File: src/rtl/clock_ctrl_pkg.sv
// rtl/clock_ctrl_pkg.sv - shared state enum, parameter defaults and field-width helper
package clock_ctrl_pkg;

  typedef enum logic {
    ST_RUN  = 1'b0,
    ST_EDIT = 1'b1
  } state_e;

  localparam int DEF_TICKS_PER_SEC = 8;
  localparam int DEF_NUM_FIELDS    = 7;
  localparam int DEF_TIMEOUT_S     = 30;
  localparam int DEF_REPEAT_DLY    = 4;
  localparam int DEF_REPEAT_PER    = 1;

  // Field index width, never below one bit so a single-field build still has a port.
  function automatic int field_w(input int n);
    return (n <= 2) ? 1 : $clog2(n);
  endfunction

endpackage

File: src/rtl/clock_set_ctrl_if.sv
// rtl/clock_set_ctrl_if.sv - key/timebase inputs and counter-control outputs of clock_set_ctrl
interface clock_set_ctrl_if
  import clock_ctrl_pkg::*;
#(
  parameter int NUM_FIELDS = DEF_NUM_FIELDS
) ();

  localparam int FIELD_W = field_w(NUM_FIELDS);

  logic                  tick_i;
  logic                  mode_i;
  logic                  next_i;
  logic                  up_i;
  logic                  down_i;
  logic                  sec_en_o;
  logic [NUM_FIELDS-1:0] cnt_up_o;
  logic [NUM_FIELDS-1:0] cnt_down_o;
  logic [FIELD_W-1:0]    field_o;
  logic                  editing_o;
  logic                  blink_o;

  modport master (
    output tick_i, mode_i, next_i, up_i, down_i,
    input  sec_en_o, cnt_up_o, cnt_down_o, field_o, editing_o, blink_o
  );

  modport slave (
    input  tick_i, mode_i, next_i, up_i, down_i,
    output sec_en_o, cnt_up_o, cnt_down_o, field_o, editing_o, blink_o
  );

endinterface

File: src/rtl/key_repeat.sv
// rtl/key_repeat.sv - press edge detection plus hold-to-repeat for one up/down key
module key_repeat #(
  parameter int REPEAT_DLY = 4,
  parameter int REPEAT_PER = 1
) (
  input  logic clk,
  input  logic rst,
  input  logic en_i,
  input  logic tick_i,
  input  logic key_i,
  output logic press_o,
  output logic rpt_o
);

  localparam int CNT_MAX = (REPEAT_DLY > REPEAT_PER) ? REPEAT_DLY : REPEAT_PER;
  localparam int CNT_W   = $clog2(CNT_MAX + 1);

  logic             key_q, key_d;
  logic             held_q, held_d;
  logic             armed_q, armed_d;
  logic [CNT_W-1:0] cnt_q, cnt_d;
  logic [CNT_W-1:0] cnt_inc;

  assign cnt_inc = cnt_q + CNT_W'(1);

  always_ff @(posedge clk) begin
    if (rst) begin
      key_q   <= 1'b1;
      held_q  <= 1'b0;
      armed_q <= 1'b0;
      cnt_q   <= '0;
    end else begin
      key_q   <= key_d;
      held_q  <= held_d;
      armed_q <= armed_d;
      cnt_q   <= cnt_d;
    end
  end

  // Until armed, cnt measures the initial hold delay; afterwards the repeat period.
  always_comb begin
    key_d   = key_i;
    held_d  = held_q;
    armed_d = armed_q;
    cnt_d   = cnt_q;
    press_o = 1'b0;
    rpt_o   = 1'b0;
    if (!key_i || !en_i) begin
      held_d  = 1'b0;
      armed_d = 1'b0;
      cnt_d   = '0;
    end
    if (key_i && !key_q && en_i) begin
      press_o = 1'b1;
      held_d  = 1'b1;
      armed_d = 1'b0;
      cnt_d   = '0;
    end else if (key_i && en_i && held_q && tick_i) begin
      if (armed_q ? (cnt_inc == CNT_W'(REPEAT_PER)) : (cnt_inc == CNT_W'(REPEAT_DLY))) begin
        rpt_o   = 1'b1;
        armed_d = 1'b1;
        cnt_d   = '0;
      end else begin
        cnt_d = cnt_inc;
      end
    end
  end

endmodule

File: src/rtl/clock_set_ctrl.sv
// rtl/clock_set_ctrl.sv - RUN/EDIT controller for a clock: seconds enable, field select,
// up/down step pulses with auto-repeat, blink and edit timeout.
module clock_set_ctrl
  import clock_ctrl_pkg::*;
#(
  parameter int TICKS_PER_SEC = DEF_TICKS_PER_SEC,
  parameter int NUM_FIELDS    = DEF_NUM_FIELDS,
  parameter int TIMEOUT_S     = DEF_TIMEOUT_S,
  parameter int REPEAT_DLY    = DEF_REPEAT_DLY,
  parameter int REPEAT_PER    = DEF_REPEAT_PER
) (
  input  logic            clk,
  input  logic            rst,
  clock_set_ctrl_if.slave bus
);

  localparam int FIELD_W  = field_w(NUM_FIELDS);
  localparam int TICK_W   = $clog2(TICKS_PER_SEC);
  localparam int HALF_SEC = TICKS_PER_SEC / 2;
  localparam int IDLE_MAX = TIMEOUT_S * TICKS_PER_SEC;
  localparam int IDLE_W   = $clog2(IDLE_MAX + 1);

  state_e                state_q, state_d;
  logic [FIELD_W-1:0]    field_q, field_d;
  logic [TICK_W-1:0]     tick_q, tick_d;
  logic [IDLE_W-1:0]     idle_q, idle_d;
  logic                  blink_q, blink_d;
  logic                  sec_en_q, sec_en_d;
  logic [NUM_FIELDS-1:0] cnt_up_q, cnt_up_d;
  logic [NUM_FIELDS-1:0] cnt_down_q, cnt_down_d;
  logic                  mode_q, mode_d;
  logic                  next_q, next_d;

  logic mode_press, next_press;
  logic up_lvl, down_lvl, step_en;
  logic up_press, up_rpt, down_press, down_rpt;

  assign mode_press = bus.mode_i & ~mode_q;
  assign next_press = bus.next_i & ~next_q;

  // Both step keys down together reads as neither; a higher-priority press cancels any hold.
  assign up_lvl   = bus.up_i & ~bus.down_i;
  assign down_lvl = bus.down_i & ~bus.up_i;
  assign step_en  = (state_q == ST_EDIT) & ~mode_press & ~next_press;

  key_repeat #(
    .REPEAT_DLY (REPEAT_DLY),
    .REPEAT_PER (REPEAT_PER)
  ) u_up_key (
    .clk     (clk),
    .rst     (rst),
    .en_i    (step_en),
    .tick_i  (bus.tick_i),
    .key_i   (up_lvl),
    .press_o (up_press),
    .rpt_o   (up_rpt)
  );

  key_repeat #(
    .REPEAT_DLY (REPEAT_DLY),
    .REPEAT_PER (REPEAT_PER)
  ) u_down_key (
    .clk     (clk),
    .rst     (rst),
    .en_i    (step_en),
    .tick_i  (bus.tick_i),
    .key_i   (down_lvl),
    .press_o (down_press),
    .rpt_o   (down_rpt)
  );

  always_ff @(posedge clk) begin
    if (rst) begin
      state_q    <= ST_RUN;
      field_q    <= '0;
      tick_q     <= '0;
      idle_q     <= '0;
      blink_q    <= 1'b0;
      sec_en_q   <= 1'b0;
      cnt_up_q   <= '0;
      cnt_down_q <= '0;
      mode_q     <= 1'b1;
      next_q     <= 1'b1;
    end else begin
      state_q    <= state_d;
      field_q    <= field_d;
      tick_q     <= tick_d;
      idle_q     <= idle_d;
      blink_q    <= blink_d;
      sec_en_q   <= sec_en_d;
      cnt_up_q   <= cnt_up_d;
      cnt_down_q <= cnt_down_d;
      mode_q     <= mode_d;
      next_q     <= next_d;
    end
  end

  always_comb begin
    state_d    = state_q;
    field_d    = field_q;
    tick_d     = tick_q;
    idle_d     = idle_q;
    blink_d    = blink_q;
    sec_en_d   = 1'b0;
    cnt_up_d   = '0;
    cnt_down_d = '0;
    mode_d     = bus.mode_i;
    next_d     = bus.next_i;
    case (state_q)
      ST_RUN: begin
        blink_d = 1'b0;
        if (mode_press) begin
          state_d = ST_EDIT;
          field_d = '0;
          blink_d = 1'b1;
          tick_d  = '0;
          idle_d  = '0;
        end else if (bus.tick_i) begin
          if (tick_q == TICK_W'(TICKS_PER_SEC - 1)) begin
            tick_d   = '0;
            sec_en_d = 1'b1;
          end else begin
            tick_d = tick_q + TICK_W'(1);
          end
        end
      end
      ST_EDIT: begin
        if (mode_press) begin
          state_d = ST_RUN;
          tick_d  = '0;
          idle_d  = '0;
          blink_d = 1'b0;
        end else begin
          // In EDIT the tick counter paces the blink at half-second steps.
          if (bus.tick_i) begin
            if (tick_q == TICK_W'(HALF_SEC - 1)) begin
              tick_d  = '0;
              blink_d = ~blink_q;
            end else begin
              tick_d = tick_q + TICK_W'(1);
            end
          end
          if (next_press) begin
            field_d = (field_q == FIELD_W'(NUM_FIELDS - 1)) ? '0 : field_q + FIELD_W'(1);
            idle_d  = '0;
          end else if (up_press || up_rpt) begin
            cnt_up_d[field_q] = 1'b1;
            idle_d            = '0;
          end else if (down_press || down_rpt) begin
            cnt_down_d[field_q] = 1'b1;
            idle_d              = '0;
          end else if (bus.tick_i) begin
            if (idle_q == IDLE_W'(IDLE_MAX - 1)) begin
              state_d = ST_RUN;
              tick_d  = '0;
              idle_d  = '0;
              blink_d = 1'b0;
            end else begin
              idle_d = idle_q + IDLE_W'(1);
            end
          end
        end
      end
      default: state_d = ST_RUN;
    endcase
  end

  assign bus.sec_en_o   = sec_en_q;
  assign bus.cnt_up_o   = cnt_up_q;
  assign bus.cnt_down_o = cnt_down_q;
  assign bus.field_o    = field_q;
  assign bus.editing_o  = (state_q == ST_EDIT);
  assign bus.blink_o    = blink_q;

endmodule

File: src/flat_wrapper.sv
// flat-port wrapper written by rule: the top's interface ports become plain ports
module clock_set_ctrl_flat import clock_ctrl_pkg::*;
#(
  parameter int TICKS_PER_SEC = DEF_TICKS_PER_SEC,
  parameter int NUM_FIELDS    = DEF_NUM_FIELDS,
  parameter int TIMEOUT_S     = DEF_TIMEOUT_S,
  parameter int REPEAT_DLY    = DEF_REPEAT_DLY,
  parameter int REPEAT_PER    = DEF_REPEAT_PER
)
  (clk, rst, bus_tick_i, bus_mode_i, bus_next_i, bus_up_i, bus_down_i, bus_sec_en_o, bus_cnt_up_o, bus_cnt_down_o, bus_field_o, bus_editing_o, bus_blink_o);
  clock_set_ctrl_if #(.NUM_FIELDS(NUM_FIELDS)) bus_i ();
  input  logic clk;
  input  logic rst;
  input wire logic [$bits(bus_i.tick_i)-1:0] bus_tick_i;
  input wire logic [$bits(bus_i.mode_i)-1:0] bus_mode_i;
  input wire logic [$bits(bus_i.next_i)-1:0] bus_next_i;
  input wire logic [$bits(bus_i.up_i)-1:0] bus_up_i;
  input wire logic [$bits(bus_i.down_i)-1:0] bus_down_i;
  output wire logic [$bits(bus_i.sec_en_o)-1:0] bus_sec_en_o;
  output wire logic [$bits(bus_i.cnt_up_o)-1:0] bus_cnt_up_o;
  output wire logic [$bits(bus_i.cnt_down_o)-1:0] bus_cnt_down_o;
  output wire logic [$bits(bus_i.field_o)-1:0] bus_field_o;
  output wire logic [$bits(bus_i.editing_o)-1:0] bus_editing_o;
  output wire logic [$bits(bus_i.blink_o)-1:0] bus_blink_o;
  assign bus_i.tick_i = bus_tick_i;
  assign bus_i.mode_i = bus_mode_i;
  assign bus_i.next_i = bus_next_i;
  assign bus_i.up_i = bus_up_i;
  assign bus_i.down_i = bus_down_i;
  assign bus_sec_en_o = bus_i.sec_en_o;
  assign bus_cnt_up_o = bus_i.cnt_up_o;
  assign bus_cnt_down_o = bus_i.cnt_down_o;
  assign bus_field_o = bus_i.field_o;
  assign bus_editing_o = bus_i.editing_o;
  assign bus_blink_o = bus_i.blink_o;
  clock_set_ctrl #(.TICKS_PER_SEC(TICKS_PER_SEC), .NUM_FIELDS(NUM_FIELDS), .TIMEOUT_S(TIMEOUT_S), .REPEAT_DLY(REPEAT_DLY), .REPEAT_PER(REPEAT_PER)) u_core (.clk(clk), .rst(rst), .bus(bus_i));
endmodule
File: config.mk
export PLATFORM = ihp-sg13g2
export DESIGN_NAME = clock_set_ctrl_flat
export DESIGN_NICKNAME = d
export VERILOG_FILES = /design/src/rtl/clock_ctrl_pkg.sv /design/src/rtl/clock_set_ctrl_if.sv /design/src/rtl/key_repeat.sv /design/src/rtl/clock_set_ctrl.sv /design/src/flat_wrapper.sv
export SDC_FILE = /design/constraint.sdc
export NUM_CORES = 1
export LEC_CHECK = 0
export ABC_AREA = 1
export BUFFER_PORTS_ARGS = -buffer_cell sg13g2_buf_2
export CORE_ASPECT_RATIO = 1.5
export CORE_MARGIN = 20
export CORE_UTILIZATION = 50
export CTS_CLUSTER_SIZE = 6
export DETAILED_ROUTE_END_ITERATION = 8
export GPL_TIMING_DRIVEN = 0
export HOLD_SLACK_MARGIN = 0.02
export PLACE_DENSITY_LB_ADDON = 0.3
export SETUP_SLACK_MARGIN = 0.3
export SYNTH_ARGS = -nofsm -noshare
export SYNTH_HDL_FRONTEND = slang
export SYNTH_HIERARCHICAL = 1
export SYNTH_SLANG_ARGS = --single-unit
File: constraint.sdc
create_clock -name clk -period 2.05 [get_ports clk]
set_input_delay 0.1025 -clock clk [delete_from_list [all_inputs] [get_ports clk]]
set_output_delay 0.1025 -clock clk [all_outputs]
set_load 0.02 [all_outputs]
# --- Yosys cells after proc, flatten, opt, wreduce, memory -nomap -nowiden ---
# Index checks and enable logic that the tools add are counted.
word_totals:
  regBits: 45
  in_bits: 7
  output_inout_bits: 20
  elab_cells: 157
op_classes:
  n_addsub: 5
  order_cmp: 2
  eq_ne: 13
  mux: 71
  bitwise: 17
  reduce_logical: 31
op_table:
  columns: ["operator", "n"]
  rows:
  - ["$mux 3", 21]
  - ["$mux 8", 7]
  - ["$mux 1", 37]
  - ["$pmux 8 s2", 1]
  - ["$add 3x1->3 const B", 4]
  - ["$eq 3x3->1 const B", 4]
  - ["$pmux 3 s2", 2]
  - ["$logic_and 1x1->1", 11]
  - ["$not 1->1", 11]
  - ["$add 8x1->8 const B", 1]
  - ["$eq 8x8->1 const B", 1]
  - ["$reduce_bool 2->1", 4]
  - ["$and 1x1->1", 6]
  - ["$eq 3x1->1 const B", 2]
  - ["$ne 6x6->1 const B", 1]
  - ["$reduce_or 6->1", 1]
  - ["$logic_not 1->1", 5]
  - ["$reduce_or 5->1", 1]
  - ["$logic_or 1x1->1", 4]
  - ["$lt 3x4->1 const B", 1]
  - ["$ne 2x2->1 const B", 2]
  - ["$pmux 1 s2", 2]
  - ["$reduce_or 2->1", 2]
  - ["$reduce_or 4->1", 1]
  - ["other kinds (7)", 7]

# --- Longest topological paths before layout ---
# Gate-level depths: netlist (run 1).
depth:
  ltp_word: 16
  mapped_depth: 16
  depth_no_buf: 16

# --- Cells and area by module ---
# The synthesis (run 1) kept the hierarchy.
by_module_without_submodules:
  columns: ["mod", "instances", "cells_per_inst", "area_per_inst_um2", "seq_area_each_um2"]
  rows:
  - ["clock_set_ctrl", 1, 178, 2850.4, 1616.6]
  - ["key_repeat", 2, 39, 571.5, 293.9]

# --- Worst setup path before layout (run 1) ---
# No wires, ideal clock.
synth_path:
  path_type: "register to register"
  from: "reg u_core.state_q, in the netlist u_core/bus.editing_o"
  to: "reg u_core.idle_q[4]"
  setup_time_ns: 0.120
  arrival_time_ns: 1.529
  required_ns: 1.930
  slack_ns: 0.402
  stages_incl_launch_ff: 16
  period_less_slack_ns: 1.648
  cell_sequence: "dfrbpq_1 > o21ai_1 > nor2b_1 > nand2_2 > nor2_2 > nand3_1 > nor2_1 > nor2_2 > nand3_1 > nor2_2 > nand2_2 > nand2_2 > nor2_1 > nor2_2 > nand2b_1 > nor2_2"
synth_via:
  elab_cells_between_ends: 27
  classes_between: "2 x eq/ne; 11 x mux; 3 x bitwise; 11 x reduce/logical"
synth_lines:
  columns: ["element", "line_no", "source"]
  rows:
  - ["start, declared", "clock_set_ctrl.sv:23", "state_e state_q, state_d;"]
  - ["start signal, assigned", "clock_set_ctrl.sv:85", "state_q <= state_d;"]
  - ["$and 1x1->1 (*) (2 in a row)", "clock_set_ctrl.sv:44", "assign step_en = (state_q == ST_EDIT) & ~mode_press & ~next_press;"]
  - ["net u_core.step_en", "clock_set_ctrl.sv:35", "logic up_lvl, down_lvl, step_en;"]
  - ["$logic_and 1x1->1 (3 in a row)", "key_repeat.sv:58", "end else if (key_i && en_i && held_q && tick_i) begin"]
  - ["$mux 1", "key_repeat.sv:58", null]
  - ["$mux 1 (*)", "key_repeat.sv:53", "if (key_i && !key_q && en_i) begin"]
  - ["net u_core.up_rpt", "clock_set_ctrl.sv:36", "logic up_press, up_rpt, down_press, down_rpt;"]
  - ["$logic_or 1x1->1 (*)", "clock_set_ctrl.sv:146", "end else if (up_press || up_rpt) begin"]
  - ["$mux 8", "clock_set_ctrl.sv:146", null]
  - ["$mux 8", "clock_set_ctrl.sv:143", "if (next_press) begin"]
  - ["$mux 8", "clock_set_ctrl.sv:128", "if (mode_press) begin"]
  - ["$pmux 8 s2", "clock_set_ctrl.sv:109", "case (state_q)"]
  - ["end signal, assigned", "clock_set_ctrl.sv:88", "idle_q <= idle_d;"]
  - ["end, declared", "clock_set_ctrl.sv:26", "logic [IDLE_W-1:0] idle_q, idle_d;"]
# The timed path passes the listed nets; every way through them passes the cells marked *.
# A chain may end at the register's enable or synchronous reset.

# --- Final worst setup path (run 1) ---
layout_path:
  from: "reg u_core.next_q"
  to: "reg u_core.idle_q[4]"
layout_via:
  elab_chain_cells: 15
  elab_cells_between_ends: 27
  classes_between: "1 x eq/ne; 11 x mux; 4 x bitwise; 11 x reduce/logical"
layout_lines:
  columns: ["element", "line_no", "source"]
  rows:
  - ["start, declared", "clock_set_ctrl.sv:32", "logic next_q, next_d;"]
  - ["start signal, assigned", "clock_set_ctrl.sv:94", "next_q <= next_d;"]
  - ["$not 1->1 (*)", "clock_set_ctrl.sv:39", "assign next_press = bus.next_i & ~next_q;"]
  - ["$and 1x1->1 (*)", "clock_set_ctrl.sv:39", null]
  - ["$not 1->1 (*)", "clock_set_ctrl.sv:44", null]
  - ["$and 1x1->1 (*)", "clock_set_ctrl.sv:44", null]
  - ["net u_core.step_en", "clock_set_ctrl.sv:35", null]
  - ["$logic_and 1x1->1 (3 in a row)", "key_repeat.sv:58", null]
  - ["$mux 1", "key_repeat.sv:58", null]
  - ["$mux 1 (*)", "key_repeat.sv:53", null]
  - ["net u_core.down_rpt", "clock_set_ctrl.sv:36", null]
  - ["$logic_or 1x1->1 (*)", "clock_set_ctrl.sv:149", "end else if (down_press || down_rpt) begin"]
  - ["$mux 8", "clock_set_ctrl.sv:149", null]
  - ["$mux 8", "clock_set_ctrl.sv:146", null]
  - ["$mux 8", "clock_set_ctrl.sv:143", null]
  - ["$mux 8", "clock_set_ctrl.sv:128", null]
  - ["$pmux 8 s2", "clock_set_ctrl.sv:109", null]
# Marks and branches as above.

==> results of run 1 <==
[cell type report]
class	count	share of cell area
Buffer	4	0.00605
Clock buffer	9	0.0272
Clock inverter	3	0.00341
Inverter	27	0.0318
Multi-Input combinational cell	177	0.331
Sequential cell	45	0.460
Tie cell	45	0.0681
Timing Repair Buffer	41	0.0719
[layout by cell type, fill, tap and decap left out, types with 3 or more instances in the layout]
cell | Yosys | final
nor3_1 | 9 | 9
dfrbpq_1 | 45 | 44
nor2_1 | 28 | 28
nand2b_1 | 4 | 4
nand3_1 | 19 | 19
nand2_2 | 4 | 4
o21ai_1 | 9 | 9
xnor2_1 | 4 | 4
inv_1 | 26 | 29
a21oi_2 | 3 | 3
nand2_1 | 41 | 41
buf_2 | 0 | 26
a21oi_1 | 26 | 26
nor2b_1 | 5 | 4
buf_1 | 4 | 19
tiehi | 3 | 45
buf_4 | 0 | 9
nor4_1 | 9 | 9
nor2_2 | 8 | 8
[stage by stage]
step                      hold slack [ps]   util
final                                40.4  0.625
after CTS                            28.3  0.616
after detailed placement              283  0.594
after floorplan                       161      -
after global placement                279  0.591
after global routing                 21.3  0.625
[logic make-up after synthesis]
kind of cell | after synthesis
flops | 45
xor+xnor | 5
compound gates | 39
simple gates | 133
buf+inv | 31
other cells | 3
[worst register-to-register path, stage delays in order (launching register included)]
cell and delay, ps:
dfrbpq_1 180, inv_1 30, nand2_1 60, nor2b_2 170, nand2_2 110, nor2_2 70
nand3_1 110, nor2_1 110, nor2_2 70, nand3_1 80, nor2_2 80, nand2_2 40
nand2_2 120, nor2_1 110, nor2_2 50, nand2b_1 50, nor2_2 30
[state kept, by name, summed over array words and instances, names as in the netlist]
register / cells
u_core/idle_q: 8
u_core/bus.cnt_down_o: 7
u_core/bus.cnt_up_o: 7
u_core/bus.field_o: 3
u_core/tick_q: 3
u_core/u_down_key/cnt_q: 3
u_core/u_up_key/cnt_q: 3
u_core/bus.blink_o: 1
u_core/bus.editing_o: 1
u_core/bus.sec_en_o: 1
u_core/mode_q: 1
u_core/next_q: 1
u_core/u_down_key/armed_q: 1
u_core/u_down_key/held_q: 1
u_core/u_down_key/key_q: 1
u_core/u_up_key/armed_q: 1
u_core/u_up_key/held_q: 1
u_core/u_up_key/key_q: 1
[power by group]
part	internal [uW]	switching [uW]
registers	1190	4.88
logic	23.2	52.7
clock network	166	191
total	1380	249
[repair_timing]
| item | 4_1_cts | 5_1_grt |
|---|---|---|
| hold buffers | 0 | 0 |
| hold endpoints to repair | 0 | 0 |
| gates resized for setup | 1 | 1 |
| setup endpoints to repair | 23 | 15 |
| setup buffers | 3 | 9 |
| gates cloned | 0 | 0 |
| pin swaps | 0 | 4 |
[layer usage]
layer	GRT usage	up-vias
Metal5	0	-
Metal4	0	2
Metal3	0.0736	61
Metal2	0.164	776
Metal1	-	1027
[final timing paths]
path                    start          endpoint  slack (ps)
max             u_core/next_q  u_core/idle_q[4]         460
min                bus_next_i     u_core/next_q          40
max reg2reg     u_core/next_q  u_core/idle_q[4]         460
min reg2reg  u_core/idle_q[3]  u_core/idle_q[3]         300
==> out/summary.txt, run 1 <==
Clock root cell = buf_4
Synth area leader = dfrbpq_1
Count of buffer and inverter cells on the critical path = 1
Mux share of post-synthesis cell area = 0
Final min period = 1590 ps
Area taken by flip-flops and latches = 0.00221 sq mm
Max-capacitance violation count = 0
Post-synthesis register bit count = 45
Fraction of the mapped netlist area in compound gates = 0.0940
Synthesis-to-layout area growth = 20.1%
Slowest stage cell on the critical path = dfrbpq_1
Pre-CTS setup slack = 95.4 ps
Combined area of all synthesized cells = 0.00399 sq mm
Syn Area/Cell = 15.6 sq um
Hold Path Depth = 2
Result of the run = finished, final reports clean
Worst min-delay path class = in2reg
Largest family of logic cells by synthesized area = simple AND/OR/NAND/NOR gates
Setup violators final = 0
Max-slew violation count = 0
Die area = 0.0169 sq mm
Worst vdd ir = 2.26 mV
Share of final-layout standard cells stronger than drive strength 1 = 0.157
Count of clock tree sinks = 45
Starting DRT DRC Count = 166
Number of buffers added by the clock tree synthesis step = 9
Post-route setup slack = 461 ps
Startpoint-to-endpoint class of the critical path = reg2reg
Synthesized-area fraction occupied by and/or/nand/nor cells = 0.285
Total wire length after detailed routing = 6540 um
Vias per std cell = 5.32
I/O pin cnt = 27
Slew @ Worst Pin = 266 ps
Starting density of the core = 0.521
Ratio of final minimum period to clock period = 0.775
Maximum number of pins on one net before global-route repair = 9
Maximum fanout along the worst path = 8
Category of the worst setup path capture point = register
Gr ovfl total = 0
Area share of the largest cell type after synthesis = 0.552
Routed Metal3 length = 2320 um
Number of routed nets with antenna violations = 0
Initial antenna violation count = 0
Placed Area = 0.00456 sq mm
XOR/XNOR Fraction of Synth Area = 0.0182
Setup tns final = 0 ps
Die height = 149 um
Commonest cells in the netlist = dfrbpq_1 (45), nand2_1 (41), nor2_1 (28)
Number of remaining DRC errors = 0
DR pass1 iterations = 4
Pins over their fanout limit = 0
Maximum buffer depth of the clock tree = 2
Vias in the first global route = 1,718
Wire length on Metal4 = 272 um
Post-route non-filler standard cell count = 351
Global-route wire length before repair = 10,300 um
Clock Skews = 4.74 ps
Average wire per cell in the routed design = 18.6 um
Number of H-tree levels = 3
Clock network latency to the later pin of the worst-skew pair = 230 ps
CP Depth = 16
Final Hold Viols = 0
# rows = 28
CP delay by family, top = simple AND/OR/NAND/NOR gates
Most numerous cell in the Yosys netlist = dfrbpq_1
Clock transition at the registers of the reported paths = 50 ps
Pwr/cell area = 340 mW/mm^2
Kind of start point of the critical path = register
Cells after DPL = 327
CP most frequent cell = nor2_2
Data arrival time of the critical path = 1710 ps
Routability congestion estimate from global placement = 0.474
Highest metal used = Metal5
Overall power of the completed layout = 1630 uW
Main flop type after synthesis = dfrbpq_1
Worst path cell trace = inv_1 -> nand2_1 -> nor2b_2 -> nand2_2 -> nor2_2 -> nand3_1 -> nor2_1 -> nor2_2 -> nand3_1 -> nor2_2 -> nand2_2 -> nand2_2 -> nor2_1 -> nor2_2 -> nand2b_1 -> nor2_2
Area of the multi-input gates = 0.00159 sq mm
Total Routing Usage GR = 0.0565
Final net count = 357
Die Wd = 113 um
Relative slew slack = 0.894
Slowest cell delay on critical path = 180 ps
Total number of tap cells = 0
Leakage power total = 0.194 uW
Count of input and output buffers = 26
R2R cell count = 16
Final antenna diode count = 0
Via total after detailed routing = 1,866
Setup repair after global routing missed its margin = no
Achievable clock frequency = 629 MHz
Post-route Metal2 wirelength = 3940 um
Largest cells by area after synthesis = dfrbpq_1 (55%), nand2_1 (7.5%), a21oi_1 (5.9%)
CTS tree = done
Fillers = 430
Distinct cell type count after synthesis = 25
Required time reported for the critical path endpoint = 2170 ps
Gate count of the mapped netlist = 256
Count of synthesis-stage warnings from yosys = 6
Proportion of synthesized chip area in sequential cells = 0.552
Std-Cell Core Area = 0.00767 sq mm
Detail Placement HPWL = 5000 um
Total non-filler cell area in the finished layout = 0.00480 sq mm
Note: power is estimated with default switching activity, not from simulation.
==> run 2: changes to the inputs <==
--- a/config.mk
+++ b/config.mk
@@ -5,7 +5,7 @@
 export SDC_FILE = /design/constraint.sdc
 export NUM_CORES = 1
 export LEC_CHECK = 0
-export ABC_AREA = 1
+export ABC_AREA = 0
 export BUFFER_PORTS_ARGS = -buffer_cell sg13g2_buf_2
 export CORE_ASPECT_RATIO = 1.5
 export CORE_MARGIN = 20
==> constraint.sdc (replaced) <==
create_clock -name clk -period 1.6 [get_ports clk]
set_input_delay 0.08 -clock clk [delete_from_list [all_inputs] [get_ports clk]]
set_output_delay 0.08 -clock clk [all_outputs]
set_load 0.02 [all_outputs]
==> out/summary.txt, run 2 <==
Post-synthesis register bit count = 45
Synthesis-to-layout area growth = 31.2%
Required time reported for the critical path endpoint = 1700 ps
Clock transition at the registers of the reported paths = 50 ps
Detail Placement HPWL = 4860 um
Count of clock tree sinks = 45
Largest Register = u_core/idle_q
Fillers = 365
Number of H-tree levels = 3
Number of routed nets with antenna violations = 0
Max-capacitance violation count = 0
Leakage power total = 0.184 uW
Internal power = 1780 uW
Starting DRT DRC Count = 125
Count of input and output buffers = 26
Cells after DPL = 308
Via total after detailed routing = 1,981
Setup violators final = 2
# rows = 28
Starting density of the core = 0.520
Gr ovfl total = 0
Data arrival time of the critical path = 1710 ps
Wire length on Metal4 = 296 um
Total non-filler cell area in the finished layout = 0.00526 sq mm
Most numerous cell in the Yosys netlist = dfrbpq_1
Synth area leader = dfrbpq_1
Result of the run = finished with violations
Initial antenna violation count = 0
Sequential cell fraction of total power = 0.733
Category of the worst setup path capture point = register
Std-Cell Core Area = 0.00772 sq mm
Post-route setup slack = -9.96 ps
CP most frequent cell = buf_1
Number of remaining DRC errors = 0
Vias per std cell = 5.46
Largest register FFs = 8
Fraction of power spent switching nets = 0.146
Count of synthesis-stage warnings from yosys = 6
Global-route wire length before repair = 11,100 um
Clock root cell = buf_4
Post-route Metal2 wirelength = 4180 um
Total wire length after detailed routing = 6920 um
Pins over their fanout limit = 0
Worst min-delay path class = in2reg
Most frequent cells in the layout = tiehi (45), dfrbpq_1 (44), buf_1 (41)
Syn Area/Cell = 17.2 sq um
Placed Area = 0.00464 sq mm
Post-route non-filler standard cell count = 363
Average wire per cell in the routed design = 19.1 um
Main flop type after synthesis = dfrbpq_1
Final antenna diode count = 0
Clock network latency to the later pin of the worst-skew pair = 230 ps
Commonest cells in the netlist = dfrbpq_1 (45), nor2_1 (21), a21oi_1 (15), nand2_1 (15)
Area share of the largest cell type after synthesis = 0.550
Slew @ Worst Pin = 234 ps
Total number of tap cells = 0
Routability congestion estimate from global placement = 0.476
DR pass1 iterations = 4
Distinct cell type count after synthesis = 31
Die area = 0.0169 sq mm
Vias in the first global route = 1,870
Startpoint-to-endpoint class of the critical path = reg2reg
Clock Skews = 6.06 ps
Proportion of synthesized chip area in sequential cells = 0.550
Worst vdd ir = 3.06 mV
Gate count of the mapped netlist = 233
Largest cells by area after synthesis = dfrbpq_1 (55%), nor2_1 (3.8%), a21oi_1 (3.4%)
Pre-CTS setup slack = -149 ps
CTS tree = done
Worst path cell trace = buf_8 -> buf_16 -> nand3_1 -> buf_1 -> buf_1 -> buf_1 -> buf_1 -> buf_1 -> buf_1 -> buf_1 -> buf_1 -> buf_2 -> buf_2 -> or4_1 -> nor2_2
Number of buffers added by the clock tree synthesis step = 9
Routed Metal3 length = 2440 um
Part of the total power dissipated in the clock network = 0.217
Switching power = 306 uW
I/O pin cnt = 27
Kind of start point of the critical path = register
Die height = 150 um
Final net count = 369
Setup repair after global routing missed its margin = yes
Share of power burned in combinational logic = 0.050
Ratio of final minimum period to clock period = 1.01
Relative slew slack = 0.907
Slowest stage cell on the critical path = or4_1
Maximum fanout along the worst path = 3
Pwr/cell area = 397 mW/mm^2
Achievable clock frequency = 621 MHz
Violations in the final reports = negative setup slack
Maximum buffer depth of the clock tree = 2
Final Hold Viols = 0
Max-slew violation count = 0
Most common cell after layout, fill and taps aside = tiehi
Die Wd = 113 um
Maximum number of pins on one net before global-route repair = 9
Combined area of all synthesized cells = 0.00401 sq mm
Final min period = 1610 ps
Total Routing Usage GR = 0.0598
Share of final-layout standard cells stronger than drive strength 1 = 0.220
Overall power of the completed layout = 2090 uW
Slowest cell delay on critical path = 260 ps
## run 2: cell count changes after synthesis, sizes merged, moves of 6 or more
cell    delta
nand2     -30
inv       -14
a21oi     -13
nor2      -12
nand4     +11
nand3      -7
nand2b     +6
or2        +6
or3        +6
## run 2: worst paths after layout
path | from | endpoint | slack [ps] | depth (start not counted)
hold / removal | bus_next_i | u_core/next_q | 50 | 2
setup reg to reg | u_core/bus.editing_o | u_core/bus.cnt_up_o[5] | -10 | 15
hold reg to reg | u_core/tick_q[2] | u_core/tick_q[2] | 320 | 2
setup / recovery | u_core/bus.editing_o | u_core/bus.cnt_up_o[5] | -10 | 15
## run 2: metrics by stage
step,TNS (ps),hold slack [ps],utilization
after detailed placement,-918,265,0.601
after CTS,0,20.1,0.661
after global placement,0,260,0.594
final,-18.2,51.1,0.681
after floorplan,0,139,-
after global routing,-2120,25.1,0.681
## run 2: cells by family (layout without fill, tap and decap cells)
kind of cell              Yosys count  in the layout  share of synthesized area
AOI/OAI and AO/OA                  34             34                     0.0814
buffers and inverters              20            108                     0.0412
DFF                                45             45                      0.550
and+or+nand+nor                   122            122                      0.287
other                               3             45                    0.00543
muxes                               3              3                     0.0136
xor gates and xnor gates            6              6                     0.0217
## run 2: layer usage
metal | vias to the layer above | part of all wire | GRT usage
Metal1 | 1055 | - | -
Metal2 | 867 | 0.60 | 0.179
Metal3 | 59 | 0.35 | 0.0734
Metal4 | 0 | 0.043 | 0
Metal5 | - | 0 | 0
## run 2: timing repair
item / CTS / global route
setup buffers: 34 / 7
pin swaps: 23 / 16
endpoints found under the setup margin: 27 / 34
resized for setup: 11 / 18
hold endpoints to repair: 0 / 2
hold buffers: 0 / 2
## run 2: power by group through the flow
| stage | Combinational (uW) | Sequential (uW) | Clock (uW) |
|---|---|---|---|
| 4_1_cts | 93.7 | 1530 | 471 |
| 3_5_place_dp | 78.4 | 1550 | 0 |
| 5_1_grt | 116 | 1530 | 514 |
| 3_3_place_gp | 75.0 | 1550 | 0 |
| 2_1_floorplan | 55.0 | 1550 | 0 |
| 6_report | 104 | 1530 | 454 |
## run 2: critical path: cells and delay by family, from the launching register on
family                 cells  cell delay [ps]
buffers and inverters     12              810
flip-flops                 1              200
AND/OR/NAND/NOR            3              470
## run 2: final cells by class
class | instances | area (sq um) | share of cell area
Sequential cell | 45 | 2210 | 0.419
Multi-Input combinational cell | 165 | 1740 | 0.330
Timing Repair Buffer | 76 | 668 | 0.127
Tie cell | 45 | 327 | 0.0621
Clock buffer | 9 | 131 | 0.0248
Buffer | 7 | 103 | 0.0197
Inverter | 13 | 72.6 | 0.0138
Clock inverter | 3 | 16.3 | 0.00310
